$ cat src/rtl/pc_sequencer_if.sv
// Interface bundling the redirect inputs and the fetch-request outputs of
// pc_sequencer. The slave modport is the sequencer side; master is the
// environment (next-PC unit, hazard unit, instruction memory).
interface pc_sequencer_if;
  logic [31:0] i_nextpc;
  logic [1:0]  i_pcsrc;
  logic [31:0] i_exc_pc;
  logic        i_stall;
  logic        i_imem_ready;
  logic [31:0] o_pc;
  logic [31:0] o_pc_plus4;
  logic        o_imem_req;
  logic        o_valid;
  logic        o_flush;
  logic [31:0] o_epc;
  logic        o_misalign;

  modport slave (
    input  i_nextpc, i_pcsrc, i_exc_pc, i_stall, i_imem_ready,
    output o_pc, o_pc_plus4, o_imem_req, o_valid, o_flush, o_epc, o_misalign
  );

  modport master (
    output i_nextpc, i_pcsrc, i_exc_pc, i_stall, i_imem_ready,
    input  o_pc, o_pc_plus4, o_imem_req, o_valid, o_flush, o_epc, o_misalign
  );
endinterface

$ cat src/rtl/pc_sequencer.sv
// pc_sequencer: architectural PC, EPC and instruction-fetch request.
// Consumes the {nextpc, pcsrc} redirect pair, buffers a redirect that
// arrives while instruction memory is not ready (HOLD), and squashes IF/ID
// with a one-cycle flush pulse after every accepted redirect.
// Optional build macro: PC_ALIGN_CHECK_EN -- misaligned targets (pcsrc 01/10)
// trap to EXC_VECTOR with o_epc holding the offending target and a
// one-cycle o_misalign pulse. Without it, targets are forced word-aligned.
module pc_sequencer #(
  parameter logic [31:0] RESET_VECTOR = 32'h0000_0000,
  parameter logic [31:0] EXC_VECTOR   = 32'h0000_0180
) (
  input logic          i_clk,
  input logic          i_rst,
  pc_sequencer_if.slave bus
);

  typedef enum logic [1:0] {BOOT, FETCH, HOLD} state_t;

  state_t      state_reg;
  logic [31:0] pc_reg;
  logic [31:0] pending_reg;
  logic [31:0] epc_reg;
  logic        flush_reg;
  logic        misalign_reg;
  logic        imem_req_reg;

  logic        redirect;
  logic [31:0] raw_target;
  logic [31:0] target;
  logic        misaligned;
  logic        epc_load;
  logic [31:0] epc_value;

  assign redirect = (bus.i_pcsrc != 2'b00);

  // Raw redirect target; eret reads the EPC value from before this edge.
  always_comb begin
    raw_target = 32'h0;
    case (bus.i_pcsrc)
      2'b01:   raw_target = bus.i_nextpc;
      2'b10:   raw_target = epc_reg;
      2'b11:   raw_target = EXC_VECTOR;
      default: raw_target = 32'h0;
    endcase
  end

`ifdef PC_ALIGN_CHECK_EN
  // A misaligned jump/eret target becomes an exception to EXC_VECTOR.
  assign misaligned = ((bus.i_pcsrc == 2'b01) || (bus.i_pcsrc == 2'b10)) &&
                      (raw_target[1:0] != 2'b00);
  assign target     = misaligned ? EXC_VECTOR : raw_target;
  assign epc_load   = (bus.i_pcsrc == 2'b11) || misaligned;
  assign epc_value  = misaligned ? raw_target : bus.i_exc_pc;
`else
  // Without the check the low two bits of any target are simply dropped.
  assign misaligned = 1'b0;
  assign target     = raw_target & ~32'h3;
  assign epc_load   = (bus.i_pcsrc == 2'b11);
  assign epc_value  = bus.i_exc_pc;
`endif

  // Sequencer FSM: PC, pending redirect, EPC and registered pulses.
  always_ff @(posedge i_clk) begin
    if (i_rst) begin
      state_reg    <= BOOT;
      pc_reg       <= RESET_VECTOR;
      pending_reg  <= 32'h0;
      epc_reg      <= 32'h0;
      flush_reg    <= 1'b0;
      misalign_reg <= 1'b0;
      imem_req_reg <= 1'b0;
    end else begin
      case (state_reg)
        BOOT: begin
          flush_reg    <= 1'b0;
          misalign_reg <= 1'b0;
          imem_req_reg <= 1'b1;
          state_reg    <= FETCH;
        end
        FETCH: begin
          flush_reg    <= redirect;
          misalign_reg <= misaligned;
          if (epc_load) epc_reg <= epc_value;
          if (redirect) begin
            if (bus.i_imem_ready) begin
              pc_reg <= target;
            end else begin
              pending_reg <= target;
              state_reg   <= HOLD;
            end
          end else if (bus.i_imem_ready && !bus.i_stall) begin
            pc_reg <= pc_reg + 32'd4;
          end
        end
        HOLD: begin
          // The stale fetch at pc_reg is discarded; latest redirect wins.
          flush_reg    <= redirect;
          misalign_reg <= misaligned;
          if (epc_load) epc_reg <= epc_value;
          if (redirect) pending_reg <= target;
          if (bus.i_imem_ready) begin
            pc_reg    <= redirect ? target : pending_reg;
            state_reg <= FETCH;
          end
        end
        default: begin
          state_reg    <= BOOT;
          imem_req_reg <= 1'b0;
        end
      endcase
    end
  end

  assign bus.o_pc       = pc_reg;
  assign bus.o_pc_plus4 = pc_reg + 32'd4;
  assign bus.o_imem_req = imem_req_reg;
  assign bus.o_valid    = (state_reg == FETCH) && bus.i_imem_ready &&
                          !bus.i_stall && !redirect;
  assign bus.o_flush    = flush_reg;
  assign bus.o_epc      = epc_reg;
  assign bus.o_misalign = misalign_reg;

endmodule
$ cat src/flat_wrapper.sv
// flat-port wrapper written by rule: the top's interface ports become plain ports
module pc_sequencer_flat 
#(
  parameter logic [31:0] RESET_VECTOR = 32'h0000_0000,
  parameter logic [31:0] EXC_VECTOR   = 32'h0000_0180
)
  (i_clk, i_rst, bus_i_nextpc, bus_i_pcsrc, bus_i_exc_pc, bus_i_stall, bus_i_imem_ready, bus_o_pc, bus_o_pc_plus4, bus_o_imem_req, bus_o_valid, bus_o_flush, bus_o_epc, bus_o_misalign);
  pc_sequencer_if bus_i ();
  input logic i_clk;
  input logic i_rst;
  input wire logic [$bits(bus_i.i_nextpc)-1:0] bus_i_nextpc;
  input wire logic [$bits(bus_i.i_pcsrc)-1:0] bus_i_pcsrc;
  input wire logic [$bits(bus_i.i_exc_pc)-1:0] bus_i_exc_pc;
  input wire logic [$bits(bus_i.i_stall)-1:0] bus_i_stall;
  input wire logic [$bits(bus_i.i_imem_ready)-1:0] bus_i_imem_ready;
  output wire logic [$bits(bus_i.o_pc)-1:0] bus_o_pc;
  output wire logic [$bits(bus_i.o_pc_plus4)-1:0] bus_o_pc_plus4;
  output wire logic [$bits(bus_i.o_imem_req)-1:0] bus_o_imem_req;
  output wire logic [$bits(bus_i.o_valid)-1:0] bus_o_valid;
  output wire logic [$bits(bus_i.o_flush)-1:0] bus_o_flush;
  output wire logic [$bits(bus_i.o_epc)-1:0] bus_o_epc;
  output wire logic [$bits(bus_i.o_misalign)-1:0] bus_o_misalign;
  assign bus_i.i_nextpc = bus_i_nextpc;
  assign bus_i.i_pcsrc = bus_i_pcsrc;
  assign bus_i.i_exc_pc = bus_i_exc_pc;
  assign bus_i.i_stall = bus_i_stall;
  assign bus_i.i_imem_ready = bus_i_imem_ready;
  assign bus_o_pc = bus_i.o_pc;
  assign bus_o_pc_plus4 = bus_i.o_pc_plus4;
  assign bus_o_imem_req = bus_i.o_imem_req;
  assign bus_o_valid = bus_i.o_valid;
  assign bus_o_flush = bus_i.o_flush;
  assign bus_o_epc = bus_i.o_epc;
  assign bus_o_misalign = bus_i.o_misalign;
  pc_sequencer #(.RESET_VECTOR(RESET_VECTOR), .EXC_VECTOR(EXC_VECTOR)) u_core (.i_clk(i_clk), .i_rst(i_rst), .bus(bus_i));
endmodule
$ cat config.mk
export PLATFORM = asap7
export DESIGN_NAME = pc_sequencer_flat
export DESIGN_NICKNAME = d
export VERILOG_FILES = /design/src/rtl/pc_sequencer_if.sv /design/src/rtl/pc_sequencer.sv /design/src/flat_wrapper.sv
export SDC_FILE = /design/constraint.sdc
export NUM_CORES = 1
export LEC_CHECK = 0
export BUFFER_PORTS_ARGS = -buffer_cell BUFx4_ASAP7_75t_R
export CORE_MARGIN = 1
export CORE_UTILIZATION = 45
export CORNER = BC
export CTS_BUF_LIST = BUFx8_ASAP7_75t_R
export DETAILED_ROUTE_END_ITERATION = 6
export GPL_TIMING_DRIVEN = 0
export PLACE_DENSITY_LB_ADDON = 0.05
export SLEW_MARGIN = 20
export SYNTH_ARGS = -nofsm -noshare
export SYNTH_HDL_FRONTEND = slang
export SYNTH_SLANG_ARGS = --single-unit
$ cat constraint.sdc
# times in ps, capacitances in fF
create_clock -name i_clk -period 255 [get_ports i_clk]
set_clock_uncertainty 15 [all_clocks]
set_input_delay 0 -clock i_clk [delete_from_list [all_inputs] [get_ports i_clk]]
set_output_delay 0 -clock i_clk [all_outputs]
set_load 1 [all_outputs]
======== After elaboration in Yosys (flattened, before gate mapping) ========
Cells that the tools add are included.
word-level totals
  output and inout bits ................... 100
  bits in registers ....................... 100
  logic and storage cells ................. 48
  bits of input ports ..................... 70
cells by class
  equality and inequality tests ........... 10
  add/subtract/negate cells ............... 1
  reduce and logical (&&, ||, !) cells .... 15
  multiplexer cells ....................... 16
operators by type and width
  operator                                               number
  two-way mux 32 bit                                     7
  one-hot mux 32 bit (2 select lines)                    2
  one-hot mux 32 bit (3 select lines)                    1
  adder 32 x 3 -> 32 bit, second input constant          1
  == test 2 bit, second input constant                   3
  two-way mux 2 bit                                      3
  one-hot mux 2 bit (3 select lines)                     1
  AND reduction 3 bit                                    2
  nonzero test 2 bit                                     3
  == test 2 x 1 -> 1 bit, second input constant          2
  logical AND 1 bit                                      4
  inequality test 2 bit, second input constant           2
  one-hot mux 1 bit (2 select lines)                     2
  AND reduction 4 bit                                    1
  inequality test 3 x 1 -> 1 bit, second input constant  1
  inequality test 3 bit, second input constant           1
  zero test 1 bit                                        2
  zero test 2 bit                                        1
  inequality test 2 x 1 -> 1 bit, second input constant  1
  AND reduction 2 bit                                    1
  OR reduction 2 bit                                     1

======== Longest topological paths before layout ========
Gate-level depths: netlist of run 1.
  depth in word-level cells ............... 5
  gate-level depth with buffers ........... 8
  mapped depth without buffers ............ 5

======== Least setup slack after synthesis of run 1 ========
Ideal clock, no wire load.
  kind .................................... flip-flop to flip-flop
  start ................................... reg u_core.pc_reg[2] (netlist: u_core.bus.o_pc[2])
  end ..................................... reg u_core.pc_reg[27] (netlist: u_core.bus.o_pc[27])
  stages on the path, launching flop included .. 8
  buffers on the path ..................... 2
  path slack .............................. 12.7 ps
  clock period less this slack ............ 242.3 ps
  arrival time ............................ 212.4 ps
  setup time .............................. 14.9 ps
  required time ........................... 225.1 ps
  cells stage by stage .................... DFFHQNx1 BUFx6f OR4x1 OR4x1 BUFx6f NOR2x1 AND5x1 OR3x2
between the ends
  word-level cells in the longest chain between the ends .. 4
ends and longest elaborated chain
  item                                 line                 source
  from (decl)                          pc_sequencer.sv:20   logic [31:0] pc_reg;
  from (signal assigned)               pc_sequencer.sv:86   pc_reg <= target;
  from (signal assigned)               pc_sequencer.sv:92   pc_reg <= pc_reg + 32'd4;
  from (signal assigned)               pc_sequencer.sv:102  pc_reg <= redirect ? target : pending_reg;
  adder 32 x 3 -> 32 bit               pc_sequencer.sv:92
  two-way mux 32 bit                   pc_sequencer.sv:91   end else if (bus.i_imem_ready && !bus.i_stall) begin
  two-way mux 32 bit                   pc_sequencer.sv:84   if (redirect) begin
  one-hot mux 32 bit (2 select lines)  pc_sequencer.sv:73   case (state_reg)
Every way passes these cells. The select of a mux whose other input is x is not followed.
A chain may end at the register's enable or synchronous reset.

======== Final worst setup path of run 1 ========
  start ................................... reg u_core.pc_reg[12] (netlist: u_core.bus.o_pc[12])
  end ..................................... out bus_o_pc_plus4[22]
between the ends
  word-level cells in the longest chain between the ends .. 1
ends and longest elaborated chain
  item                    line                 source
  adder 32 x 3 -> 32 bit  pc_sequencer.sv:115  assign bus.o_pc_plus4 = pc_reg + 32'd4;
  to (decl)               flat_wrapper.sv:17   output wire logic [$bits(bus_i.o_pc_plus4)-1:0] bus_o_pc_plus4;
Every way passes these cells.

==> summary.txt, run 1 <==
period utilisation layout: 1.00
unrepaired setup endpoints after global routing: true
Top Ports: 170
asr flop ratio synth: 0
most used flip-flop cell after synthesis: DFFHQNx1
die area: 250 µm²
CTS clk-pin slew, worst paths: 14 ps
diodes inserted: 0
per-cell routed wire length: 2.10 µm
P&R area growth vs syn: 42.3%
Crit. path cell count: 7
Max-cap violations: 0
Util after Layout: 0.657
TritonRoute pass-1 iters: 4
Tot GR Track Use: 0.116
pwr dens: 12600 nW/µm²
XOR/XNOR share of the synthesized area: 0.0355
Max Fclk: 3.91 GHz
critical path cell sequence: OR4x1 > OR4x2 > BUFx6f > BUFx6f > OA21x2 > NOR2x1 > BUFx4f
share of layout cells above drive strength 1: 0.567
sequential area share after synthesis: 0.340
max-slew violations: 0
Final min period: 256 ps
cells after synthesis: 686
setup ws final: -0.765 ps
GPL Wtd Cong: 0.605
Setup violations, final: 1
worst-margin pin slew: 56.4 ps
buffer and inverter count on the worst path: 3
Synth cell types: 42
Routed Antenna Nets: 0
effective utilization at floorplan: 0.461
Simple-Gate Fraction of Synth Area: 0.224
largest net degree at the start of global routing: 16
CTS Sinks: 100
vias: 7981
routed wire length: 2410 µm
Crit Path Category: reg2out
drt drc: 0
Die Y: 15.8 µm
HP Class: in2reg
Longest Clk Path Bufs: 2
CP Capture Type: primary output
root buffer cell: BUFx8
Core ar.: 186 µm²
clock latency on the worst-skew pair: 42 ps
fin nets: 1111
cell mode on critical path: BUFx6f
die width: 15.8 µm
CTS tree: built
post-DP HPWL: 1770 µm
Final Hold Viols: 0
Vias per Instance: 6.96
status: complete, but fails checks
failing checks: setup timing
Worst Hold Path Cells: 5
vias in the first global route: 7504
Worst Path Arrival: 241 ps
Power, Total: 1.54 mW
Adder-Cell Fraction of Synth Area: 0.00153
first-pass GRT wire length: 3730 µm
H-tree lvl count: 3
syn_area_per_cell: 0.125 µm²
WP data required: 240 ps
synthesized area: 85.8 µm²
Leak Pwr: 82.7 nW
CP max stage delay: 52 ps
slowest CP cell: DFFHQNx2
Top delay family on crit path: simple AND/OR/NAND/NOR gates
cell row count: 50
# port buffers: 163
Startpoint Class: register
CTS buffer count: 9
post-synthesis net count: 756
largest family of logic cells by synthesized area: compound AO/OA/AOI/OAI gates
Syn. warnings: 1
Remaining Overflow, GRT: 0
crit-path max FO: 6
Relative slew margins: 0.824
Worst VDD drop: 0.00452 V
pre-CTS setup slack: 1.25 ps
DRT iter0 DRCs: 144
cells on worst reg2reg path: 8
Compound-Gate Fraction of Synth Area: 0.289
flops & latches, synth: 100
[layout make-up]
class,instances,area (µm²)
Clock buffer,11,1.92
Buffer,55,4.27
Clock inverter,5,0.321
Tie cell,1,0.0437
Timing Repair Buffer,346,30.8
Tap cell,100,2.92
Inverter,113,4.94
Multi-Input combinational cell,415,47.6
Sequential cell,100,29.2
Fill cell,987,63.8
[cell usage after synthesis, drive strengths merged, types with 9 or more instances]
master / count / area share
INV: 113 / 0.058
DFFHQN: 100 / 0.34
NAND2: 71 / 0.072
BUF: 57 / 0.052
OA211: 56 / 0.076
AO21: 28 / 0.029
OR3: 28 / 0.029
AND2: 25 / 0.025
AOI21: 20 / 0.027
OA222: 20 / 0.041
AOI22: 17 / 0.029
XNOR2: 17 / 0.032
OR2: 16 / 0.017
OA21: 15 / 0.018
OR4: 14 / 0.017
NOR2: 13 / 0.013
OAI22: 12 / 0.020
AND3: 9 / 0.0092
[per-stage QoR]
step	TNS (ps)	hold slack [ps]	std cells	cell area [µm²]
after global placement	0	12.9	949	105
after CTS	-25.7	0.107	1134	121
after detailed placement	0	13.0	949	105
final	-0.765	1.27	1146	122
after global routing	-17.7	0.958	1146	122
after floorplan	0	-3.92	686	85.8
[what timing repair did]
| action | CTS | global route |
|---|---|---|
| setup endpoints to repair | 13 | 14 |
| hold buffers | 152 | 0 |
| endpoints found under the hold margin | 87 | 0 |
| setup buffers | 17 | 14 |
| gates resized for setup | 17 | 13 |
| pin swaps | 8 | 14 |
[worst paths after layout]
check	start	endpoint	slack, ps
max	u_core.bus.o_pc[12]$_SDFFE_PP0P_	bus_o_pc_plus4[22]	-0.8
min	bus_i_nextpc[26]	u_core.bus.o_pc[26]$_SDFFE_PP0P_	1
max reg2reg	u_core.bus.o_pc[12]$_SDFFE_PP0P_	u_core.bus.o_pc[22]$_SDFFE_PP0P_	6
min reg2reg	u_core.pending_reg[1]$_SDFFE_PP0P_	u_core.pending_reg[1]$_SDFFE_PP0P_	22
[per-layer routing]
layer	wire length (µm)	global-route usage	up-vias
M5	86	0.0317	0
M1	-	-	3089
M7	0	0	-
M4	274	0.0347	94
M6	0	0	0
M2	938	0.272	4206
M3	1110	0.227	592
[power breakdown]
part | leakage [nW] | internal, mW | switching, mW | total, mW
sequential | 16.6 | 0.649 | 0.0367 | 0.686
clock | 1.87 | 0.203 | 0.210 | 0.413
combinational | 64.2 | 0.251 | 0.190 | 0.442
[logic make-up (layout without fill, tap and decap cells)]
kind of cell    count (synthesis)  in the layout
compound gates                193            193
xor+xnor                       19             19
fa+ha+maj                       1              1
buf+inv                       170            530
flops                         100            100
other cells                     1              1
simple gates                  202            202
[worst register-to-register path, stage delays in order, from the launching register on]
cell	delay, ps
DFFHQNx2	52
OR4x1	33
OR4x2	38
BUFx6f	20
BUFx6f	15
OA21x2	19
BUFx3	13
OR4x1	26
OAI21x1	7
[layout by cell type, fill, tap and decap left out, drive strengths merged, types with 4 or more instances in the layout]
master,synthesis,routed
INV,113,118
NAND3,5,5
OR4,14,14
AOI21,20,20
XNOR2,17,17
AND3,9,9
OA21,15,15
OR5,4,4
BUF,57,412
AOI221,6,6
AOI22,17,17
OA222,20,20
AND4,8,8
OAI22,12,12
NAND2,71,71
OR3,28,28
NOR2,13,13
AOI211,4,4
AND2,25,25
AO21,28,28
OAI21,5,5
DFFHQN,100,100
OA211,56,56
NOR3,5,5
OR2,16,16
AND5,4,4
Note: power is estimated with default switching activity, not from simulation.
==> run 2, diff against run 1 <==
CTS_BUF_LIST = BUFx16f_ASAP7_75t_R   (was BUFx8_ASAP7_75t_R)
==> run 2 against run 1 <==
  * Design area shrank 0.38%
  * The flow now finishes without violations
  * Die area did not move
  * Clock-buffer cell count fell by 1
  * Wire length fell by 1.4%
  * Critical endpoint is now bus_o_pc_plus4[27]
==> summary.txt, run 2 (same netlist as run 1, synthesis figures left out) <==
CTS tree: built
Relative slew margins: 0.825 (+0.00118)
slowest CP cell: DFFHQNx2
Max Fclk: 3.95 GHz (+1.2%)
Tot GR Track Use: 0.114 (-0.00193)
vias in the first global route: 7365 (-1.9%)
first-pass GRT wire length: 3660 µm (-1.9%)
pwr dens: 14200 nW/µm² (+13%)
Vias per Instance: 6.97 (about the same)
diodes inserted: 0 (unchanged)
post-DP HPWL: 1770 µm (unchanged)
CTS Sinks: 100 (unchanged)
wire length on M3: 1080 µm (-2.6%)
period utilisation layout: 0.992 (-0.0114)
Util after Layout: 0.654 (-0.00251)
P&R area growth vs syn: 41.7%
Final min period: 253 ps (-2.91 ps)
Longest Clk Path Bufs: 2 (unchanged)
Layout Cells excl Fill: 1125 (-1.8%)
largest net degree at the start of global routing: 16 (unchanged)
Core ar.: 186 µm² (unchanged)
Setup TNS: 0 ps (+0.765 ps)
Die Y: 15.8 µm (unchanged)
WL M4: 282 µm (+2.9%)
Crit Path Category: reg2out
critical path cell sequence: OR4x1 > OR4x2 > BUFx6f > NOR2x2 > XNOR2x2 > BUFx4
share of layout cells above drive strength 1: 0.556 (-0.0108)
status: complete, no violations
Placed Cells: 949 (unchanged)
hold_ws: 1.06 ps (-0.207 ps)
effective utilization at floorplan: 0.461 (unchanged)
Setup violations, final: 0 (-1)
DRT iter0 DRCs: 135 (-6.3%)
Remaining Overflow, GRT: 0 (unchanged)
CTS clk-pin slew, worst paths: 10 ps (-4 ps)
placed cell area: 105 µm² (unchanged)
M2 WL: 925 µm (-1.4%)
HP Class: in2reg
cell row count: 50 (unchanged)
clock latency on the worst-skew pair: 39 ps (-3 ps)
fin nets: 1090 (-1.9%)
CTS buffer count: 9 (unchanged)
Post-Layout Inst Area: 122 µm² (-0.38%)
root buffer cell: BUFx16f
commonest non-fill, non-tap cell in the layout: BUFx2
Top Ports: 170 (unchanged)
Leak Pwr: 82.3 nW (-0.45%)
CP Capture Type: primary output
H-tree lvl count: 3 (unchanged)
vias: 7839 (-1.8%)
TritonRoute pass-1 iters: 4 (unchanged)
Final Hold Viols: 0 (unchanged)
die width: 15.8 µm (unchanged)
CP max stage delay: 53 ps (about the same)
Worst VDD drop: 0.00615 V (+36%)
WP data required: 240 ps (about the same)
# port buffers: 163 (unchanged)
Max-cap violations: 0 (unchanged)
R2R Path Start: u_core.bus.o_pc[13]$_SDFFE_PP0P_
routed wire length: 2370 µm (-1.4%)
Startpoint Class: register
Routed Antenna Nets: 0 (unchanged)
crit-path max FO: 6 (unchanged)
CP Launch Point: u_core.bus.o_pc[13]$_SDFFE_PP0P_
most frequent cells in the layout: 187 x BUFx2, 159 x BUFx4, 114 x INVx1
Worst Path Arrival: 238 ps (-3 ps)
hold path start: bus_i_nextpc[14]
GPL Wtd Cong: 0.605 (unchanged)
unrepaired setup endpoints after global routing: true
max-slew violations: 0 (unchanged)
die area: 250 µm² (unchanged)
drt drc: 0 (unchanged)
worst-margin pin slew: 56.0 ps (-0.378 ps)
per-cell routed wire length: 2.11 µm (+0.43%)
==> run 2: repair_timing <==
item	CTS	global route
cloned	0	0
gates resized for setup	10	8
hold buffers	137	0
pin swaps	7	5
setup buffers	15	9
setup endpoints to repair	12	24
endpoints found under the hold margin	77	0
==> run 2: cell type report <==
class | instances | area, µm²
fill | 984 | 64.3
multi-input combinational | 415 | 47.6
sequential | 100 | 29.2
timing repair buffer | 324 | 28.9
inverter | 113 | 4.94
buffer | 56 | 4.40
clock buffer | 10 | 3.21
tap | 100 | 2.92
clock inverter | 6 | 0.350
tie | 1 | 0.0437
==> run 2: routing by layer <==
layer  part of all wire  track usage
M2                 0.39        0.270
M3                 0.45        0.221
M4                 0.12       0.0358
M5                0.036       0.0311
M6                    0            0
M7                    0            0
==> run 2: path summary, 6_finish.rpt <==
kind / endpoint / slack (ps) / cells past startpoint
setup / recovery: bus_o_pc_plus4[27] / 2 / 6
hold reg to reg: u_core.pending_reg[0]$_SDFFE_PP0P_ / 22 / 1
hold / removal: u_core.bus.o_pc[14]$_SDFFE_PP0P_ / 1 / 5
setup reg to reg: u_core.bus.o_pc[22]$_SDFFE_PP0P_ / 3 / 8
==> run 2: through the flow <==
step	total power [mW]	setup WS, ps
6_report	1.73	2.14
5_1_grt	1.77	-3.35
4_1_cts	1.73	-1.27
3_5_place_dp	1.08	1.25
3_3_place_gp	1.08	2.15
2_1_floorplan	0.939	12.7
==> run 2: worst max-delay path: cells and delay by family (launching register included) <==
family | cells | cell delay (ps)
buffers and inverters | 2 | 37
and+or+nand+nor | 3 | 81
DFF | 1 | 53
xor gates and xnor gates | 1 | 26
==> run 2: report_power, final <==
| group | switching [mW] | internal (mW) | total (mW) |
|---|---|---|---|
| registers | 0.0372 | 0.652 | 0.689 |
| logic | 0.187 | 0.245 | 0.431 |
| clock network | 0.243 | 0.363 | 0.606 |
